$ cat config.mk
export PLATFORM = asap7
export DESIGN_NAME = alu_sequencer
export DESIGN_NICKNAME = d
export VERILOG_FILES = /design/src/rtl/alu_sequencer.sv
export SDC_FILE = /design/constraint.sdc
export NUM_CORES = 1
export LEC_CHECK = 0
export BUFFER_PORTS_ARGS = -buffer_cell BUFx2_ASAP7_75t_R
export CAP_MARGIN = 25
export CELL_PAD_IN_SITES_DETAIL_PLACEMENT = 0
export CELL_PAD_IN_SITES_GLOBAL_PLACEMENT = 1
export CORE_UTILIZATION = 45
export CORNER = WC
export DETAILED_ROUTE_END_ITERATION = 16
export GPL_TIMING_DRIVEN = 0
export PLACE_DENSITY = 0.77
export SETUP_SLACK_MARGIN = 50.0
export SLEW_MARGIN = 20
export SYNTH_ARGS = -nofsm -noshare
export SYNTH_HDL_FRONTEND = slang
export SYNTH_SLANG_ARGS = --single-unit
$ cat constraint.sdc
# times in ps, capacitances in fF
create_clock -name clk -period 1910 [get_ports clk]
set_clock_uncertainty 5 [all_clocks]
set_input_delay 0 -clock clk [delete_from_list [all_inputs] [get_ports clk]]
set_output_delay 0 -clock clk [all_outputs]
set_load 3 [all_outputs]
$ cat src/rtl/alu_sequencer.sv
// Issue/writeback controller: decodes instructions, drives the ALU, writes results back.
// Optional ALU_SEQ_ZERO_REG_EN: reg[0] reads as zero and ignores writes.
module alu_sequencer #(
    parameter int N = 32
) (
    input  logic         clk,
    input  logic         rst,
    input  logic         instr_valid,
    input  logic [15:0]  instr,
    output logic         instr_ready,
    output logic [4:0]   alu_ctrl,
    output logic [N-1:0] src_A,
    output logic [N-1:0] src_B,
    input  logic [N-1:0] alu_result,
    output logic         busy,
    output logic         done,
    output logic         illegal,
    input  logic [2:0]   dbg_addr,
    output logic [N-1:0] dbg_data
);

    typedef enum logic [1:0] {
        IDLE,
        DECODE,
        EXEC,
        WB
    } state_t;

    localparam logic [4:0] OP_LDI = 5'd17;

    state_t       state_q;
    logic [15:0]  instr_q;
    logic [N-1:0] res_q;
    logic [4:0]   alu_ctrl_q;
    logic [N-1:0] src_a_q;
    logic [N-1:0] src_b_q;
    logic         illegal_q;
    logic [N-1:0] rf_q [8];

    logic [4:0] op;
    logic [2:0] rd;
    logic [2:0] ra;
    logic [2:0] rb;
    logic       op_alu;
    logic       wr_en;

    assign op = instr_q[15:11];
    assign rd = instr_q[10:8];
    assign ra = instr_q[7:5];
    assign rb = instr_q[4:2];

    function automatic logic [N-1:0] rf_read(input logic [2:0] idx);
`ifdef ALU_SEQ_ZERO_REG_EN
        if (idx == 3'd0) return '0;
`endif
        return rf_q[idx];
    endfunction

    always_comb begin
        op_alu = 1'b0;
        case (op)
            5'd1, 5'd2, 5'd3, 5'd4,
            5'd9, 5'd10, 5'd11, 5'd12: op_alu = 1'b1;
            default:                   op_alu = 1'b0;
        endcase
    end

`ifdef ALU_SEQ_ZERO_REG_EN
    assign wr_en = (rd != 3'd0);
`else
    assign wr_en = 1'b1;
`endif

    always_ff @(posedge clk or posedge rst) begin
        if (rst) begin
            state_q    <= IDLE;
            instr_q    <= '0;
            res_q      <= '0;
            alu_ctrl_q <= '0;
            src_a_q    <= '0;
            src_b_q    <= '0;
            illegal_q  <= 1'b0;
            for (int i = 0; i < 8; i++) begin
                rf_q[i] <= '0;
            end
        end else begin
            illegal_q <= 1'b0;
            case (state_q)
                IDLE: begin
                    if (instr_valid) begin
                        instr_q <= instr;
                        state_q <= DECODE;
                    end
                end
                DECODE: begin
                    if (op_alu) begin
                        alu_ctrl_q <= op;
                        src_a_q    <= rf_read(ra);
                        src_b_q    <= rf_read(rb);
                        state_q    <= EXEC;
                    end else if (op == OP_LDI) begin
                        res_q   <= {{(N-8){1'b0}}, instr_q[7:0]};
                        state_q <= WB;
                    end else begin
                        illegal_q <= 1'b1;
                        state_q   <= IDLE;
                    end
                end
                EXEC: begin
                    res_q   <= alu_result;
                    state_q <= WB;
                end
                WB: begin
                    if (wr_en) begin
                        rf_q[rd] <= res_q;
                    end
                    state_q <= IDLE;
                end
                default: state_q <= IDLE;
            endcase
        end
    end

    assign instr_ready = (state_q == IDLE);
    assign busy        = (state_q != IDLE);
    assign done        = (state_q == WB);
    assign illegal     = illegal_q;
    assign alu_ctrl    = alu_ctrl_q;
    assign src_A       = src_a_q;
    assign src_B       = src_b_q;
    assign dbg_data    = rf_read(dbg_addr);

endmodule
==> results of run 1 <==
## per-layer routing
metal	wire [um]	up-vias
M6	47	4
M2	4154	17428
M7	10	-
M3	6254	3172
M5	541	25
M4	1937	437
M1	-	10240
## synth_stat cells
cell | instances | area, sq um
NAND3x2 | 1 | 0.2916
NOR2x1 | 188 | 16.45
OA21x2 | 229 | 23.37
BUFx3 | 43 | 3.762
NOR2x2 | 2 | 0.2916
BUFx6f | 4 | 0.5832
BUFx2 | 229 | 16.69
NAND2x1 | 410 | 35.87
OA211x2 | 224 | 26.13
AND4x1 | 12 | 1.225
AO31x2 | 64 | 14.93
INVx2 | 1 | 0.05832
INVx1 | 253 | 11.07
AOI21x1 | 82 | 9.564
TIEHIx1 | 1 | 0.04374
OR3x1 | 42 | 3.674
AO32x1 | 32 | 3.732
AND2x2 | 85 | 7.436
BUFx4f | 1 | 0.1166
AO21x1 | 337 | 29.48
OA31x2 | 64 | 14.00
OR5x1 | 1 | 0.1166
DFFASRHQNx1 | 376 | 142.5
XNOR2x2 | 1 | 0.1604
## flip-flops by register name, summed over array words and instances (netlist names)
| signal | flops |
|---|---|
| src_B | 32 |
| rf_q | 256 |
| alu_ctrl | 5 |
| src_A | 32 |
| illegal | 1 |
| res_q | 32 |
| instr_q | 16 |
| state_q | 2 |
## area by class of cell
type	instances	share of cell area, %
Tap cell	261	1.783
Timing Repair Buffer	384	7.337
Sequential cell	376	33.39
Tie cell	376	3.853
Clock inverter	6	0.1230
Clock buffer	37	2.200
Inverter	254	2.616
Buffer	277	4.956
Multi-Input combinational cell	1774	43.74
## through the flow
| stage | instances | area [sq um] | setup TNS [ps] | worst slack (ps) | utilization (%) |
|---|---|---|---|---|---|
| finish | 3745 | 426.9 | 0 | 1289 | 53.72 |
| global route | 3745 | 426.9 | 0 | 1272 | 53.72 |
| CTS | 3745 | 426.9 | 0 | 1289 | 53.72 |
| detailed placement | 3488 | 401.3 | 0 | 1349 | 50.51 |
| global placement | 3474 | 397.0 | -197940 | -560.1 | 49.96 |
| floorplan | 3057 | 378.0 | 0 | 64.64 | - |
## report_power, final
part	leakage (uW)	switching, uW	internal [uW]	total (uW)
Combinational	3.34	383	311	698
Clock	0.208	68.6	81.3	150
Sequential	0.827	69.7	291	361
Total	4.38	522	683	1210
## cells by family after synthesis
logic type,Yosys count,share of synthesized area (%)
other cells,1,0.01210
xor+xnor,1,0.04436
flops,376,39.42
simple gates,741,18.07
compound gates,1032,33.52
buf+inv,531,8.928
## what timing repair did
item	CTS	global route
endpoints found under the hold margin	226	0
hold buffers	214	0
endpoints found under the setup margin	0	0
## path summary, 6_finish.rpt
path | from | to | slack, ps | depth (start not counted)
min in group clk | alu_result[1] | res_q[1] | 12 | 8
max | state_q[1] | res_q[10] | 1289 | 8
max reg2reg | state_q[1] | res_q[10] | 1289 | 8
min reg2reg | alu_ctrl[2] | alu_ctrl[2] | 80 | 1
min | rst | rf_q[118] | 4 | 6
max in group asynchronous | rst | src_B[6] | 1553 | 11
## critical path, delay by kind of cell, from the launching register on
kind	cells	cell delay (ps)
simple gates	2	152
flops	1	125
buf+inv	5	231
compound gates	1	57
==> flow_summary.yaml, run 1 <==
run_status:
  outcome: "finished, final reports clean"
clock_network:
  clk_pin_slew_ps: 24
  post_cts_resized: 0
  cts_buffers: 24
  cts_buffer_depth: 3
  cts_htree_levels: 1
  clk_latency_ps: 141
  cts_setup_buffers: 0
  cts_root_buffer: "BUFx8"
  cts_tree: "done"
  cts_sinks: 376
timing:
  post-route-period-util_pct: 32.52
  drv_slew: 0
  finalHoldViolCount: 0
  rsz0062_at_grt: "no"
  max_slew_margin_pct: 39.26
  holdWs_ps: 3.747
  worst_pin_slew_ps: 194.4
  layout_min_cycle_time_ps: 621.0
  setup_viol: 0
  max_freq_mhz: 1610
route:
  drt_iter0_drc: 810
  drcViolationCount: 0
  wl_mm: 12.95
  ant_nets: 0
  drt-vias-per-instance: 8.359
  avgRoutedWirePerCell_um: 3.457
  firstDrtPassIters: 5
  vias: 31306
grt:
  grtUsageTotal_pct: 16.27
  grtUsagem4_pct: 5.118
  grt_first_pass_wirelength_mm: 17.67
  use_m3_pct: 33.67
  grt_overflow: 0
  grt_pass1_vias: 26505
  grt_use_m2_pct: 36.31
  grt_max_degree: 34
  top_usage_layer: "M2"
layout:
  final_common_cell: "BUFx2"
  nNetsFinal: 3521
  layout_common_cells: "603 x BUFx2, 410 x NAND2x1, 376 x DFFASRHQNx1, 376 x TIEHIx1, 337 x AO21x1"
  antennaDiodeCount: 0
  drive_above_1_share_pct: 39.49
  multi_input_area_sq_um: 186.7
  fillers: 4307
  synthToLayoutAreaGrowth_pct: 18.06
  regArea_sq_um: 142.5
critical_path:
  slowest_delay_ps: 125
  path_cells: "INVx2 > NOR2x2 > NAND2x1 > BUFx2 > AO32x1 > BUFx2 > BUFx2 > BUFx2"
  required_ps: 2005
  crit_path_end_kind: "register"
  cp-start-kind: "register"
  critical_path_class: "register to register"
  worstPathMaxFanout: 10
  critPathArrivalTime_ps: 716
  slowest_stage: "DFFASRHQNx1"
  cp_common_cell: "BUFx2"
floorplanning:
  start_util_pct: 45.51
  io_pins: 159
  die_area_sq_um: 920.8
  dieHeight_um: 30.35
  num_rows: 104
  core_sq_um: 794.6
  die_x_um: 30.35
hold_path:
  hold_path_class: "input pin to async pin"
power_and_ir_drop:
  ir_drop_mv: 1.153
  p_per_area_mw_per_mm2: 2833
  leakage_uw: 4.378
  p_total_uw: 1209
place:
  portBuffers: 156
  dp_hpwl_mm: 9.001
  place.gp.congestion: 0.6331
yosys:
  synthCells: 2682
  ys_seq_elements: 376
  yosys_warnings: 1
  ys_seq_area_share_pct: 39.42
  avgSynthCellArea_sq_um: 0.1348
  synth_area_sq_um: 361.6
  synth_cell_type_count: 24
job:
  maxCapViolCount: 0
Note: power is estimated with default switching activity, not from simulation.
==> run 2, diff against run 1 <==
--- a/config.mk
+++ b/config.mk
@@ -5,6 +5,7 @@
 export SDC_FILE = /design/constraint.sdc
 export NUM_CORES = 1
 export LEC_CHECK = 0
+export ABC_AREA = 1
 export BUFFER_PORTS_ARGS = -buffer_cell BUFx2_ASAP7_75t_R
 export CAP_MARGIN = 25
 export CELL_PAD_IN_SITES_DETAIL_PLACEMENT = 0
@@ -13,7 +14,7 @@
 export CORNER = WC
 export DETAILED_ROUTE_END_ITERATION = 16
 export GPL_TIMING_DRIVEN = 0
-export PLACE_DENSITY = 0.77
+export PLACE_DENSITY = 0.8
 export SETUP_SLACK_MARGIN = 50.0
 export SLEW_MARGIN = 20
 export SYNTH_ARGS = -nofsm -noshare
==> constraint.sdc (replaced) <==
# times in ps, capacitances in fF
create_clock -name clk -period 550 [get_ports clk]
set_clock_uncertainty 5 [all_clocks]
set_input_delay 0 -clock clk [delete_from_list [all_inputs] [get_ports clk]]
set_output_delay 0 -clock clk [all_outputs]
set_load 3 [all_outputs]
==> flow_summary.yaml, run 2 <==
layout:
  final_common_cell: "BUFx2"
  fillers: 4443
  largest_register_ffs: 256
  drive_above_1_share_pct: 22.26
  antennaDiodeCount: 0
  synthToLayoutAreaGrowth_pct: 17.65
  nNetsFinal: 3706
  fin_cells: 3933
  largest-register: "rf_q"
  multi_input_area_sq_um: 198.0
  regArea_sq_um: 142.5
  final_area_sq_um: 433.7
  layout_common_cells: "538 x BUFx2, 534 x AO21x1, 469 x NOR2x1"
place:
  portBuffers: 156
  place_inst: 3658
  place.gp.congestion: 0.6408
  place_area_sq_um: 406.5
  dp_hpwl_mm: 9.439
route:
  wl_mm: 13.50
  firstDrtPassIters: 6
  drcViolationCount: 0
  vias: 32162
  ant_nets: 0
  drt-vias-per-instance: 8.177
  drt_iter0_drc: 689
  avgRoutedWirePerCell_um: 3.431
timing:
  max_slew_margin_pct: 36.35
  max_freq_mhz: 1975
  setup_viol: 0
  rsz0062_at_grt: "no"
  post-route-period-util_pct: 92.04
  layout_min_cycle_time_ps: 506.2
  holdWs_ps: 3.922
  finalHoldViolCount: 0
  worst_pin_slew_ps: 203.7
  drv_slew: 0
floorplanning:
  start_util_pct: 45.52
  die_area_sq_um: 937.7
  dieHeight_um: 30.62
  die_x_um: 30.62
  core_sq_um: 809.8
  num_rows: 105
  io_pins: 159
hold_path:
  whs_path_depth: 7
  worstHoldStart: "alu_result[23]"
  hold_path_class: "input pin to register"
clock_network:
  clk_latency_ps: 145
  cts_sinks: 376
  cts_root_buffer: "BUFx8"
  clk_pin_slew_ps: 25
  cts_buffers: 24
  cts_buffer_depth: 3
  cts_tree: "done"
  cts_htree_levels: 1
yosys:
  synth.area.top_cells: "DFFASRHQNx1 39%, AO21x1 13%, NOR2x1 11%"
  ys_seq_area_share_pct: 38.66
  yosysTopAreaCell: "DFFASRHQNx1"
  synth_common_cells: "534 x AO21x1, 469 x NOR2x1, 376 x DFFASRHQNx1"
  synth_area_sq_um: 368.7
  synth_cell_type_count: 26
  yosys_warnings: 1
  synthCells: 2859
  avgSynthCellArea_sq_um: 0.1290
  yosysMostFrequentCell: "AO21x1"
  ys.flop_type: "DFFASRHQNx1"
  synth_top_cell_area_share_pct: 38.66
  synthArstFlopShare_pct: 100.0
  ys_seq_elements: 376
critical_path:
  required_ps: 668
  slowest_stage: "DFFASRHQNx1"
  cp-start-kind: "register"
  ff2ff_setup_slack_ps: 44
  slowest_delay_ps: 110
  critPathArrivalTime_ps: 624
  startpoint: "instr_q[2]"
  worst-r2r-cell-count: 7
  cp_common_cell: "BUFx3"
  worstPathMaxFanout: 10
  timing.rr.start: "instr_q[2]"
  critical_path_class: "register to register"
  timing.rr.end: "src_B[12]"
  crit_end: "src_B[12]"
  crit_path_end_kind: "register"
  path_cells: "INVx1 > BUFx3 > BUFx2 > BUFx3 > AOI21x1 > NOR2x1 > OAI21x1"
run_status:
  outcome: "finished, final reports clean"
grt:
  grt_overflow: 0
  grt_max_degree: 82
  grtUsageTotal_pct: 16.93
  grt_first_pass_wirelength_mm: 18.63
  grt_pass1_vias: 27877
power_and_ir_drop:
  ir_drop_mv: 4.772
  leakage_uw: 4.243
  p_per_area_mw_per_mm2: 9993
job:
  maxCapViolCount: 0
[run 2: cell types whose count changed in the layout (fill, tap and decap cells not counted), sizes merged, moves of 37 or more]
cell / change
AO21: +197
AO31: -64
AOI21: +183
BUF: -37
INV: -46
NAND2: -107
NOR2: +282
OA21: -146
OA211: -224
OA31: -64
OAI21: +264
OR3: -41
[run 2: worst max-delay path: cells and delay by family, from the launching register on]
| family | cells | cell delay (ps) |
|---|---|---|
| buffers and inverters | 4 | 282 |
| flip-flops | 1 | 110 |
| AO/OA/AOI/OAI | 2 | 50 |
| AND/OR/NAND/NOR | 1 | 30 |
[run 2: metal layers]
layer	routed length, um	track usage (%)
M2	4260	37.42
M3	6532	34.95
M4	2235	7.048
M5	448	3.347
M6	19	0
M7	0	0
[run 2: worst min path at each step]
stage             endpoint  slack (ps)
3_5_place_dp     src_A[12]          24
5_1_grt          res_q[19]           2
3_3_place_gp   instr_q[15]          31
4_1_cts          res_q[19]        0.04
2_1_floorplan  instr_q[12]           6
6_report         res_q[23]           4
[run 2: what timing repair did]
action | CTS | global route
pin swaps | 0 | 1
endpoints found under the hold margin | 269 | 0
setup endpoints to repair | 51 | 45
hold buffers | 222 | 0
setup buffers | 1 | 8
[run 2: through the flow]
stage          setup WS (ps)  total power, uW  TNS (ps)  util, %
2_1_floorplan          103.6             3114         0        -
3_3_place_gp          -152.4             3637    -40178    49.91
3_5_place_dp           35.01             3669         0    50.19
4_1_cts                50.94             4270         0    53.48
5_1_grt                51.30             4438         0    53.56
6_report               43.77             4334         0    53.56
[run 2: logic make-up after synthesis]
kind of cell / synth area share (%)
AO/OA/AOI/OAI: 32.97
AND/OR/NAND/NOR: 20.74
buffers and inverters: 7.613
flip-flops: 38.66
other: 0.01186
[run 2: final cells by class]
| class | instances | area share, % |
|---|---|---|
| clock buffers | 35 | 2.155 |
| multi-input cells | 2043 | 45.66 |
| well taps | 263 | 1.768 |
| inverters | 205 | 2.111 |
| repair buffers | 392 | 7.029 |
| flip-flops and latches | 376 | 32.86 |
| plain buffers | 234 | 4.454 |
| clock inverters | 9 | 0.1714 |
| tie cells | 376 | 3.792 |
[run 2: power by group]
part | switching [uW] | total, uW | leakage [uW] | internal [uW]
combinational | 1600 | 2600 | 3.24 | 997
clock | 246 | 532 | 0.212 | 285
sequential | 295 | 1210 | 0.791 | 911
==> run 3, diff against run 2 <==
--- a/config.mk
+++ b/config.mk
@@ -14,7 +14,7 @@
 export CORNER = WC
 export DETAILED_ROUTE_END_ITERATION = 16
 export GPL_TIMING_DRIVEN = 0
-export PLACE_DENSITY = 0.8
+export PLACE_DENSITY_LB_ADDON = 0.1
 export SETUP_SLACK_MARGIN = 50.0
 export SLEW_MARGIN = 20
 export SYNTH_ARGS = -nofsm -noshare
==> flow_summary.yaml, run 3 (synthesis gave the netlist of run 2 again) <==
run_status:
  outcome: "finished, final reports clean"
timing:
  max_slew_margin_pct: 39.94
  worst_pin_slew_ps: 192.2
  layout_min_cycle_time_ps: 491.8
  max_freq_mhz: 2034
  setup_viol: 0
  post-route-period-util_pct: 89.41
  finalHoldViolCount: 0
  rsz0062_at_grt: "yes"
  holdWs_ps: 3.168
  drv_slew: 0
hold_path:
  whs_path_depth: 8
  hold_path_class: "input pin to register"
  whs_endpoint: "res_q[5]"
  worstHoldStart: "alu_result[5]"
floorplanning:
  num_rows: 105
  start_util_pct: 45.52
  die_x_um: 30.62
  io_pins: 159
  die_area_sq_um: 937.7
  core_sq_um: 809.8
  dieHeight_um: 30.62
grt:
  grt_overflow: 0
  grtUsageTotal_pct: 17.28
  grt_first_pass_wirelength_mm: 18.82
  grt_pass1_vias: 27473
  grt_max_degree: 88
clock_network:
  cts_root_buffer: "BUFx8"
  cts_buffer_depth: 3
  clk_pin_slew_ps: 29
  clk_latency_ps: 144
  cts_sinks: 376
  cts_htree_levels: 1
  cts_tree: "done"
  cts_buffers: 24
route:
  drcViolationCount: 0
  top_layer: "M7"
  wl_mm: 13.80
  drt_iter0_drc: 518
  m3_length_mm: 6.733
  ant_nets: 0
  vias: 32124
  avgRoutedWirePerCell_um: 3.508
  drt-vias-per-instance: 8.168
  wl_m2_mm: 4.544
  m4_length_mm: 1.971
  firstDrtPassIters: 5
layout:
  final_area_sq_um: 433.4
  final_common_cell: "BUFx2"
  post-route-util_pct: 53.52
  largest_register_ffs: 256
  synthToLayoutAreaGrowth_pct: 17.57
  fin_cells: 3933
  layout_common_cells: "540 x BUFx2, 534 x AO21x1, 469 x NOR2x1"
  largest-register: "rf_q"
  drive_above_1_share_pct: 22.26
  nNetsFinal: 3706
  antennaDiodeCount: 0
critical_path:
  timing.rr.end: "rf_q[208]"
  critical_path_class: "register to register"
  critPathArrivalTime_ps: 592
  slowest_delay_ps: 109
  slowest_stage: "DFFASRHQNx1"
  worstPathMaxFanout: 10
  crit_path_end_kind: "register"
  cp-start-kind: "register"
  timing.rr.start: "state_q[1]"
  crit_family: "buffers and inverters"
  ff2ff_setup_slack_ps: 58
  startpoint: "state_q[1]"
  cp_common_cell: "BUFx2"
  path_cells: "BUFx2 > NOR2x2 > AND2x4 > NAND2x2 > BUFx2 > OA21x2"
  required_ps: 651
  worst-r2r-cell-count: 6
  critical_path_buf_inv_count: 2
place:
  place_inst: 3658
  place.gp.congestion: 0.6407
  place_area_sq_um: 406.5
  dp_hpwl_mm: 9.606
  portBuffers: 156
power_and_ir_drop:
  ir_drop_mv: 4.520
  p_per_area_mw_per_mm2: 9982
  leakage_uw: 4.234
job:
  maxCapViolCount: 0
==> run 3: changes by cell type in the layout (fill, tap and decap cells not counted) <==
cell / before / now
BUFx6f: 13 / 14
INVx3: 5 / 6
INVx4: 2 / 3
INVx5: 2 / 1
BUFx2: 538 / 540
BUFx3: 58 / 59
BUFx10: 4 / 3
BUFx4f: 11 / 8
BUFx8: 8 / 7
==> run 3: layer usage <==
metal,global-route usage [%],vias to the layer above
M1,-,10609
M6,0.09336,6
M4,5.988,409
M7,0.2322,-
M5,4.096,15
M2,38.32,18046
M3,35.81,3039
==> run 3: cell type report <==
type	count	area (sq um)
Tie cell	376	16.45
Sequential cell	376	142.5
Fill cell	4423	376.4
Clock buffer	34	9.040
Inverter	205	9.156
Buffer	234	19.29
Clock inverter	10	0.8019
Multi-Input combinational cell	2043	198.0
Tap cell	263	7.669
Timing Repair Buffer	392	30.47
==> run 3: worst max path at each step <==
stage             endpoint  slack, ps  cells past startpoint
2_1_floorplan  alu_ctrl[0]        104                      1
3_3_place_gp     src_B[19]       -161                      2
3_5_place_dp      src_A[3]         24                      7
4_1_cts          src_B[13]         56                      7
5_1_grt           src_A[6]         48                      7
6_report         rf_q[208]         58                      6
==> run 3: through the flow <==
stage	power, uW	setup WS (ps)	TNS [ps]
after floorplan	3114	103.6	0
after global placement	3658	-160.6	-42800
after detailed placement	3682	24.46	0
after CTS	4273	56.31	0
after global routing	4434	47.96	0
final	4327	58.25	0
==> run 3: repair_timing <==
action	CTS	global route
gates resized for setup	5	6
endpoints found under the hold margin	259	1
setup buffers	5	3
setup endpoints to repair	76	24
hold buffers	222	1
pin swaps	0	1
cloned	0	0
==> run 3: report_power, final <==
group	total [uW]	switching (uW)	internal, uW
clock	523	247	276
combinational	2590	1600	993
sequential	1210	298	910
total	4330	2140	2180
==> run 3: worst reg2reg max path: cells and delay by family, from the launching register on <==
family / cells / stage delay, ps
AO/OA/AOI/OAI: 1 / 55
buffers and inverters: 2 / 155
flip-flops: 1 / 109
AND/OR/NAND/NOR: 3 / 132
